### config.mk
export PLATFORM = ihp-sg13g2
export DESIGN_NAME = cond_check
export DESIGN_NICKNAME = d
export VERILOG_FILES = /design/src/rtl/cond_pkg.sv /design/src/rtl/cond_check.sv
export SDC_FILE = /design/constraint.sdc
export NUM_CORES = 1
export LEC_CHECK = 0
export ABC_AREA = 0
export BUFFER_PORTS_ARGS = -buffer_cell sg13g2_buf_4
export CAP_MARGIN = 20
export CORE_AREA = 22 22 85 88
export DETAILED_ROUTE_END_ITERATION = 8
export DIE_AREA = 0 0 107 110
export SETUP_SLACK_MARGIN = 0.02
export SYNTH_ARGS = -nofsm -noshare
export SYNTH_HDL_FRONTEND = slang
export SYNTH_SLANG_ARGS = --single-unit
### constraint.sdc
create_clock -name vclk -period 1.15
set_clock_uncertainty 0.05 [all_clocks]
set_input_delay 0.1725 -clock vclk [all_inputs]
set_output_delay 0.1725 -clock vclk [all_outputs]
set_load 0.02 [all_outputs]
### src/rtl/cond_pkg.sv
// Shared types for the execute-stage condition unit: condition-code encoding
// and NZCV bit positions.
package cond_pkg;

    typedef enum logic [3:0] {
        COND_EQ = 4'h0,
        COND_NE = 4'h1,
        COND_CS = 4'h2,
        COND_CC = 4'h3,
        COND_MI = 4'h4,
        COND_PL = 4'h5,
        COND_VS = 4'h6,
        COND_VC = 4'h7,
        COND_HI = 4'h8,
        COND_LS = 4'h9,
        COND_GE = 4'hA,
        COND_LT = 4'hB,
        COND_GT = 4'hC,
        COND_LE = 4'hD,
        COND_AL = 4'hE,
        COND_NV = 4'hF
    } cond_t;

    localparam int FLAG_N = 3;
    localparam int FLAG_Z = 2;
    localparam int FLAG_C = 1;
    localparam int FLAG_V = 0;

endpackage

### src/rtl/cond_check.sv
// Combinational condition evaluator: condition code plus NZCV gives the pass bit.
module cond_check
    import cond_pkg::*;
(
    input  cond_t      cond,
    input  logic [3:0] flags,
    output logic       pass
);

    logic n, z, c, v;

    assign n = flags[FLAG_N];
    assign z = flags[FLAG_Z];
    assign c = flags[FLAG_C];
    assign v = flags[FLAG_V];

    always_comb begin
        pass = 1'b0;
        case (cond)
            COND_EQ: pass = z;
            COND_NE: pass = ~z;
            COND_CS: pass = c;
            COND_CC: pass = ~c;
            COND_MI: pass = n;
            COND_PL: pass = ~n;
            COND_VS: pass = v;
            COND_VC: pass = ~v;
            COND_HI: pass = c & ~z;
            COND_LS: pass = ~c | z;
            COND_GE: pass = (n == v);
            COND_LT: pass = (n != v);
            COND_GT: pass = ~z & (n == v);
            COND_LE: pass = z | (n != v);
            COND_AL: pass = 1'b1;
            default: pass = 1'b0;
        endcase
    end

endmodule

==> results by group, run 1 <==
Global route
  – Vias in the first global route: between 150 and 200
  – Grt ovf: 0
  – Initial antenna violation count: 0
  – GR peak layer: Metal3
  – GRT Total Usage: 0.00683
  – Metal3 Use GR: 0.0178
  – Global-route wire length before repair: 878 um
  – Metal4 GRT Util: 0
  – Global Route Metal2 Usage: 0.00817
  – Largest net degree at the start of global routing: 7

Floorplanning
  – Initial core utilization: 0.0341
  – FP Rows: 17
  – Die area: approximately 0.012 mm^2
  – Well-tap cell count: 0
  – DIE WIDTH: 107 um
  – IO Pins: 9
  – Core Box Area: between 0.004 and 0.005 mm^2
  – Die height: 110 um

Placed design
  – Post-DP HPWL: 558 um
  – Area post-placement: 269 um^2
  – GPL Wtd Cong: between 0.4 and 0.5
  – Port buffer count: 9
  – Worst slack at placement: 0.0206 ns

Layout
  – Nets: 33
  – Fin util: 0.0772
  – Synth-to-Final Area Change: 126%
  – Fraction of layout cells with a size suffix above 1: 0.435
  – # diodes: 0
  – Register area: 0 um^2
  – Fillcell total: 325
  – CLK BUF: 0
  – Post-route cell area: 312 um^2
  – FFs & Latches: 0

Synth
  – Post-synthesis net count: 22
  – Cell variety after synth: 9
  – Mapped Cells: 14
  – Synth warn: 0
  – Sequential-to-total area share from yosys stat: 0
  – Synth Area per Inst: 9.85 um^2
  – Synthesized area: ~140 um^2

Setup path
  – Startpoint Class: input port
  – Crit-path slowest cell: nor4_1
  – Worst Path Class, Setup: input port to primary output
  – Largest stage delay, worst path: 0.15 ns
  – CP cell instances: buf_16, xnor2_1, a21oi_1, nor4_1, nor2_2, xnor2_1, buf_4
  – Worst Path Buf+Inv: 2
  – CP delay by family, top: simple AND/OR/NAND/NOR gates
  – Worst Path Max Fanout: 2
  – Critical path arrival: 0.85 ns
  – Most frequent CP cell: xnor2_1
  – CP endpoint kind: primary output
  – Worst path required time: 0.93 ns

Run
  – Max Cap Viol: 0

Worst hold path
  – Hold Path Class: input port to primary output

Drt
  – Vias per inst: 5.96
  – Drt initial violations: 6
  – Metal4 WL: 12 um
  – WL final: around 620 um
  – Antenna viol nets, final: 0
  – Via count: 137
  – Metal3 routed WL: 466 um
  – Detailed Routing Iterations Pass 1: 4
  – DRT Metal2 WL: about 140 um
  – Drt drc: 0
  – Routed WL per cell: 26.9 um

STA
  – Worst Tran Pin Value: 0.169 ns
  – Final Max Tran Viols: 0
  – Final WS setup: between 0.07 and 0.08 ns
  – Final period util: 0.932
  – Final hold violations: 0
  – Relative slew slack: 0.932
  – Final Setup Violations: 0
  – Fmax: 933 MHz
  – Min Tclk post-route: 1.07 ns
  – Max-fanout violation count: 0
  – RSZ-0062 raised after global routing: yes

CTS
  – Setup repair bufs after CTS: 0
  – Post-CTS Hold Buffers: 0

Pwr
  – Total sequential power: 0 W
  – Leak Pwr: 234 nW
  – Pint: 0.0000330 W
  – Combinational fraction of design power: 0.996
  – Seq pwr share: 0
  – Power, Total: 0.0000515 W
  – PwrDens: 165 mW/mm^2
  – VDD IR max: about 330 uV
  – Max power group: combinational logic
  – Comb pwr: 0.0000513 W
  – P_sw: 0.0000183 W
  – Sw Share: 0.355

Run status
  – Status: finished clean
==> cells in the final DEF (no fill, tap or decap) <==
master,Yosys,routed
and2_1,1,1
buf_8,0,1
nor2_2,0,1
a221oi_1,1,1
nor2b_1,2,2
o21ai_1,1,1
buf_4,0,7
inv_1,2,2
nor4_1,2,2
buf_16,0,1
a21oi_1,2,2
xnor2_1,2,2
==> logic make-up after synthesis <==
kind of cell    after synthesis  synth area share
simple gates                  6             0.408
compound gates                4             0.303
xor+xnor                      2             0.211
buf+inv                       2            0.0789
==> cells in the mapped netlist <==
| cell | instances | area (um^2) |
|---|---|---|
| nor4_1 | 2 | 21.8 |
| o21ai_1 | 1 | 9.07 |
| nor2_1 | 1 | 7.26 |
| xnor2_1 | 2 | 29.0 |
| and2_1 | 1 | 9.07 |
| a21oi_1 | 2 | 18.1 |
| a221oi_1 | 1 | 14.5 |
| nor2b_1 | 2 | 18.1 |
| inv_1 | 2 | 10.9 |
==> worst paths after layout <==
kind                  startpoint   end  slack (ns)  cells past startpoint
worst max-delay path    flags[0]  pass        0.08                      7
worst min-delay path     cond[0]  pass        0.50                      3
==> metal layers <==
metal | up-vias | part of all wire
Metal3 | 4 | 0.75
Metal2 | 64 | 0.23
Metal5 | - | 0
Metal4 | 0 | 0.019
Metal1 | 69 | -
==> power by group through the flow <==
stage | combinational [W] | sequential (W) | clock [W]
global route | 0.0000564 | 0 | 0
CTS | 0.0000459 | 0 | 0
detailed placement | 0.0000448 | 0 | 0
global placement | 0.0000431 | 0 | 0
floorplan | 0.0000171 | 0 | 0
==> area by class of cell <==
type / instances / area (um^2) / share of cell area
Inverter: 2 / 10.9 / 0.0349
Multi-Input combinational cell: 12 / 131 / 0.419
Timing Repair Buffer: 9 / 171 / 0.547
==> stage by stage <==
step	hold WS, ns	cells	setup TNS [ns]
floorplan	0.416	14	0
global placement	0.502	23	0
detailed placement	0.505	23	0
CTS	0.507	23	0
global route	0.524	23	-0.0445
finish	0.502	23	0
==> what timing repair did <==
action	in CTS	in global routing
gates cloned	0	0
setup endpoints to repair	1	1
pin swaps	0	1
gates resized for setup	1	3
No activity file was read; power rests on OpenSTA's default activity.
==> inputs of run 2 (changes only) <==
CELL_PAD_IN_SITES_DETAIL_PLACEMENT = 0   (was not set)
CELL_PAD_IN_SITES_GLOBAL_PLACEMENT = 1   (was not set)
PLACE_DENSITY_LB_ADDON = 0.1   (was not set)
==> run 2 against run 1 <==
Compared with the run above:
- die area did not move
- global-route usage barely moved
- highest routed layer is now Metal3
- non-clock buffer count did not move
- via count fell by 10%
- sequential cell count did not move
- final cell count did not move
- final area rose by 5.8%
- critical endpoint unchanged
==> results by group, run 2 (synthesis results as in run 1) <==
Floorplanning
  – Initial core utilization: 0.0341
  – DIE WIDTH: 107 um
  – FP Rows: 17
  – IO Pins: 9
  – Die height: 110 um
  – Well-tap cell count: 0
  – Core Box Area: 0.00404 mm^2
  – Die area: 0.0118 mm^2

Drt
  – Via count: 123
  – Metal3 routed WL: 300 um
  – Antenna viol nets, final: 0
  – Drt drc: 0
  – WL final: 591 um
  – Detailed Routing Iterations Pass 1: 2
  – Metal4 WL: 0 um
  – Routed WL per cell: 25.7 um
  – DRT Metal2 WL: 291 um
  – Vias per inst: between 5 and 6
  – Drt initial violations: 3

Setup path
  – Largest stage delay, worst path: 0.12 ns
  – Worst Path Class, Setup: input port to primary output
  – Worst path required time: 0.93 ns
  – Critical path arrival: ~0.85 ns
  – CP cell instances: buf_8, xnor2_1, o21ai_1, a221oi_1, nor2_1, xnor2_1, buf_4
  – Most frequent CP cell: xnor2_1
  – CP endpoint kind: primary output
  – Crit-path slowest cell: buf_4
  – Worst Path Max Fanout: 2
  – Startpoint Class: input port

Run
  – Max Cap Viol: 0

Global route
  – Global-route wire length before repair: 914 um
  – Vias in the first global route: about 140
  – GRT Total Usage: 0.00692
  – Grt ovf: 0
  – Largest net degree at the start of global routing: 7
  – Initial antenna violation count: 0

STA
  – Fmax: between 900 and 1000 MHz
  – Worst Tran Pin Value: 0.129 ns
  – Final Setup Violations: 0
  – Final hold slack: 0.509 ns
  – Final TNS setup: 0 ns
  – RSZ-0062 raised after global routing: yes
  – Final Max Tran Viols: 0
  – Final period util: 0.932
  – Relative slew slack: 0.948
  – Max-fanout violation count: 0
  – Min Tclk post-route: 1.07 ns
  – Final hold violations: 0

Layout
  – CLK BUF: 0
  – Fin util: 0.0817
  – Post-route cell area: 330 um^2
  – Nets: 33
  – FFs & Latches: 0
  – Synth-to-Final Area Change: 139%
  – Fraction of layout cells with a size suffix above 1: 0.478
  – Multi-input combinational cell area: 149 um^2
  – Register area: 0 um^2
  – # diodes: 0
  – Most common cell after layout, fill and taps aside: buf_4
  – Fillcell total: 319

Worst hold path
  – Hold path startpoint: cond[0]
  – Hold Path Class: input port to primary output
  – Hold EP: pass
  – Worst hold stages: 3

Pwr
  – Comb pwr: 0.0000525 W
  – Max power group: combinational logic
  – Leak Pwr: 233 nW
  – PwrDens: 160 mW/mm^2
  – P_sw: 0.0000192 W
  – Total sequential power: 0 W
  – VDD IR max: between 150 and 200 uV
  – Pint: 0.0000333 W
  – Combinational fraction of design power: 0.996
  – Seq pwr share: 0
  – Sw Share: 0.365

CTS
  – Post-CTS Hold Buffers: 0
  – CTS resizes: 0
  – Setup repair bufs after CTS: 0

Placed design
  – Port buffer count: 9
  – GPL Wtd Cong: 0.453
  – Area post-placement: 269 um^2
  – Post-DP HPWL: 538 um

Run status
  – Status: finished clean
==> run 2: cell count changes in the layout (fill, tap and decap cells not counted) <==
cell / previous run / this run
nor2_1: 0 / 1
nor2_2: 1 / 0
nor4_1: 2 / 0
nor4_2: 0 / 2
==> run 2: how the worst max path moves through the flow <==
stage | from | endpoint | cells past startpoint
floorplan | flags[0] | pass | 5
global placement | flags[0] | pass | 7
detailed placement | flags[0] | pass | 7
CTS | flags[0] | pass | 7
global route | flags[0] | pass | 7
finish | flags[3] | pass | 7
==> run 2: final cells by class <==
| class | count | area share |
|---|---|---|
| repair buffers | 9 | 0.516 |
| multi-input cells | 12 | 0.451 |
| inverters | 2 | 0.0330 |
==> run 2: per-layer routing <==
layer | vias up | global-route usage | share of wire
Metal1 | 69 | - | -
Metal2 | 54 | 0.0176 | 0.49
Metal3 | 0 | 0.0108 | 0.51
Metal4 | 0 | 0 | 0
Metal5 | - | 0 | 0
==> run 2: metrics by stage <==
step	cells	power, W	setup slack, ns
after CTS	23	0.0000444	0.0541
after global placement	23	0.0000449	0.0428
final	23	0.0000527	0.0780
after detailed placement	23	0.0000442	0.0581
after global routing	23	0.0000567	0.000503
after floorplan	14	0.0000171	0.231
==> run 2: power by group through the flow <==
| stage | Clock (W) | Sequential (W) | Combinational [W] |
|---|---|---|---|
| after global placement | 0 | 0 | 0.0000449 |
| after global routing | 0 | 0 | 0.0000567 |
| after floorplan | 0 | 0 | 0.0000171 |
| after CTS | 0 | 0 | 0.0000444 |
| after detailed placement | 0 | 0 | 0.0000442 |
==> run 2: critical path: cells and delay by family <==
kind                      cells  cell delay [ns]
AOI/OAI and AO/OA             2             0.20
buffers and inverters         2             0.18
xor gates and xnor gates      2             0.21
and+or+nand+nor               1             0.09
==> inputs of run 3 (changes only) <==
PLACE_DENSITY_LB_ADDON = 0.25   (was 0.1)
==> run 3 against run 2 <==
Compared with the run above:
- die area did not move
- wire length decreased by 4.6%
- via count rose by 5.7%
- worst hold slack lost 0.0038 ns
- global-route usage barely moved
- sequential cell count unchanged
- critical path type unchanged
- largest power group unchanged
==> results by group, run 3 (synthesis results as in run 1) <==
Placed design
  – Worst slack at placement: 0.0721 ns
  – GPL Wtd Cong: between 0.4 and 0.5
  – Port buffer count: 9
  – Area post-placement: about 270 um^2

Floorplanning
  – Die area: 0.0118 mm^2
  – FP Rows: 17
  – Well-tap cell count: 0
  – Initial core utilization: 0.0341
  – DIE WIDTH: 107 um
  – Core Box Area: 0.00404 mm^2
  – IO Pins: 9
  – Die height: 110 um

STA
  – Fmax: approximately 930 MHz
  – RSZ-0062 raised after global routing: yes
  – Final TNS setup: 0 ns
  – Final Max Tran Viols: 0
  – Final Setup Violations: 0
  – Final hold violations: 0
  – Final period util: 0.933
  – Worst Tran Pin Value: between 0.1 and 0.15 ns
  – Final WS setup: 0.0772 ns
  – Max-fanout violation count: 0
  – Relative slew slack: 0.953
  – Min Tclk post-route: 1.07 ns

Layout
  – Synth-to-Final Area Change: 103%
  – Post-route cell area: 279 um^2
  – # diodes: 0
  – Nets: 33
  – Commonest non-fill, non-tap cells in the layout: 9 x buf_4, 2 x inv_1, 2 x xnor2_1, 2 x nor2b_1, 2 x a21oi_1
  – Register area: 0 um^2
  – Fraction of layout cells with a size suffix above 1: 0.435
  – CLK BUF: 0
  – FFs & Latches: 0
  – Most common cell after layout, fill and taps aside: buf_4
  – Fin util: 0.0692

Drt
  – Antenna viol nets, final: 0
  – Drt initial violations: 7
  – Vias per inst: 5.65
  – Drt drc: 0
  – Routed WL per cell: 24.5 um
  – WL final: 564 um
  – Via count: 130
  – Detailed Routing Iterations Pass 1: 2

Setup path
  – Crit-path slowest cell: buf_4
  – Critical path arrival: 0.85 ns
  – CP cell instances: buf_4, xnor2_1, o21ai_1, a221oi_1, nor2_1, xnor2_1, buf_4
  – Startpoint Class: input port
  – Worst Path Class, Setup: input port to primary output
  – CP endpoint kind: primary output
  – Worst Path Max Fanout: 2
  – Largest stage delay, worst path: 0.12 ns
  – Worst path required time: between 0.9 and 1 ns

Pwr
  – Pint: roughly 0.000027 W
  – P_sw: 0.0000186 W
  – Sw Share: 0.410
  – VDD IR max: 719 uV
  – Leak Pwr: 235 nW
  – Power, Total: 0.0000454 W
  – PwrDens: about 160 mW/mm^2
  – Max power group: combinational logic
  – Comb pwr: 0.0000451 W
  – Total sequential power: 0 W
  – Seq pwr share: 0
  – Combinational fraction of design power: 0.995

Global route
  – Global Route Metal2 Usage: 0.00531
  – Metal3 Use GR: 0.0188
  – Grt ovf: 0
  – Metal4 GRT Util: 0
  – GRT Total Usage: 0.00647
  – Initial antenna violation count: 0
  – Vias in the first global route: 138
  – GR peak layer: Metal3
  – Largest net degree at the start of global routing: 7
  – Global-route wire length before repair: 820 um

Worst hold path
  – Hold EP: pass
  – Worst hold stages: 3
  – Hold path startpoint: cond[0]
  – Hold Path Class: input port to primary output

CTS
  – Setup repair bufs after CTS: 0

Run status
  – Status: finished clean

Run
  – Max Cap Viol: 0
run 3: layer usage:
| layer | wire (um) | up-vias |
|---|---|---|
| Metal1 | - | 68 |
| Metal2 | 86 | 62 |
| Metal3 | 477 | 0 |
| Metal4 | 0 | 0 |
| Metal5 | 0 | - |
run 3: worst max path at each step:
stage              from   end  slack [ns]  cells after the start
3_3_place_gp   flags[0]  pass        0.07                      7
5_1_grt        flags[3]  pass       0.002                      7
2_1_floorplan  flags[0]  pass        0.23                      5
4_1_cts        flags[0]  pass        0.07                      7
3_5_place_dp   flags[0]  pass        0.07                      7
6_report       flags[0]  pass        0.08                      7
run 3: worst max-delay path: cells and delay by family:
family                 cells  cell delay (ns)
AO/OA/AOI/OAI              2             0.20
XOR/XNOR                   2             0.21
buffers and inverters      2             0.18
AND/OR/NAND/NOR            1             0.09
run 3: cell type report:
type | count | area [um^2]
multi-input combinational | 12 | 138
fill | 326 | 3760
timing repair buffer | 9 | 131
inverter | 2 | 10.9
run 3: stage by stage:
step	hold slack (ns)	cells
final	0.505	23
after global routing	0.516	23
after CTS	0.505	23
after detailed placement	0.503	23
after global placement	0.502	23
after floorplan	0.416	14
run 3: power groups by stage:
stage	registers, W	clock network [W]	logic [W]
global placement	0	0	0.0000449
CTS	0	0	0.0000443
floorplan	0	0	0.0000171
global route	0	0	0.0000493
detailed placement	0	0	0.0000441
run 3: repair_timing:
action / 4_1_cts / 5_1_grt
resized for setup: 0 / 1
endpoints found under the setup margin: 0 / 1
hold buffers: 0 / 0
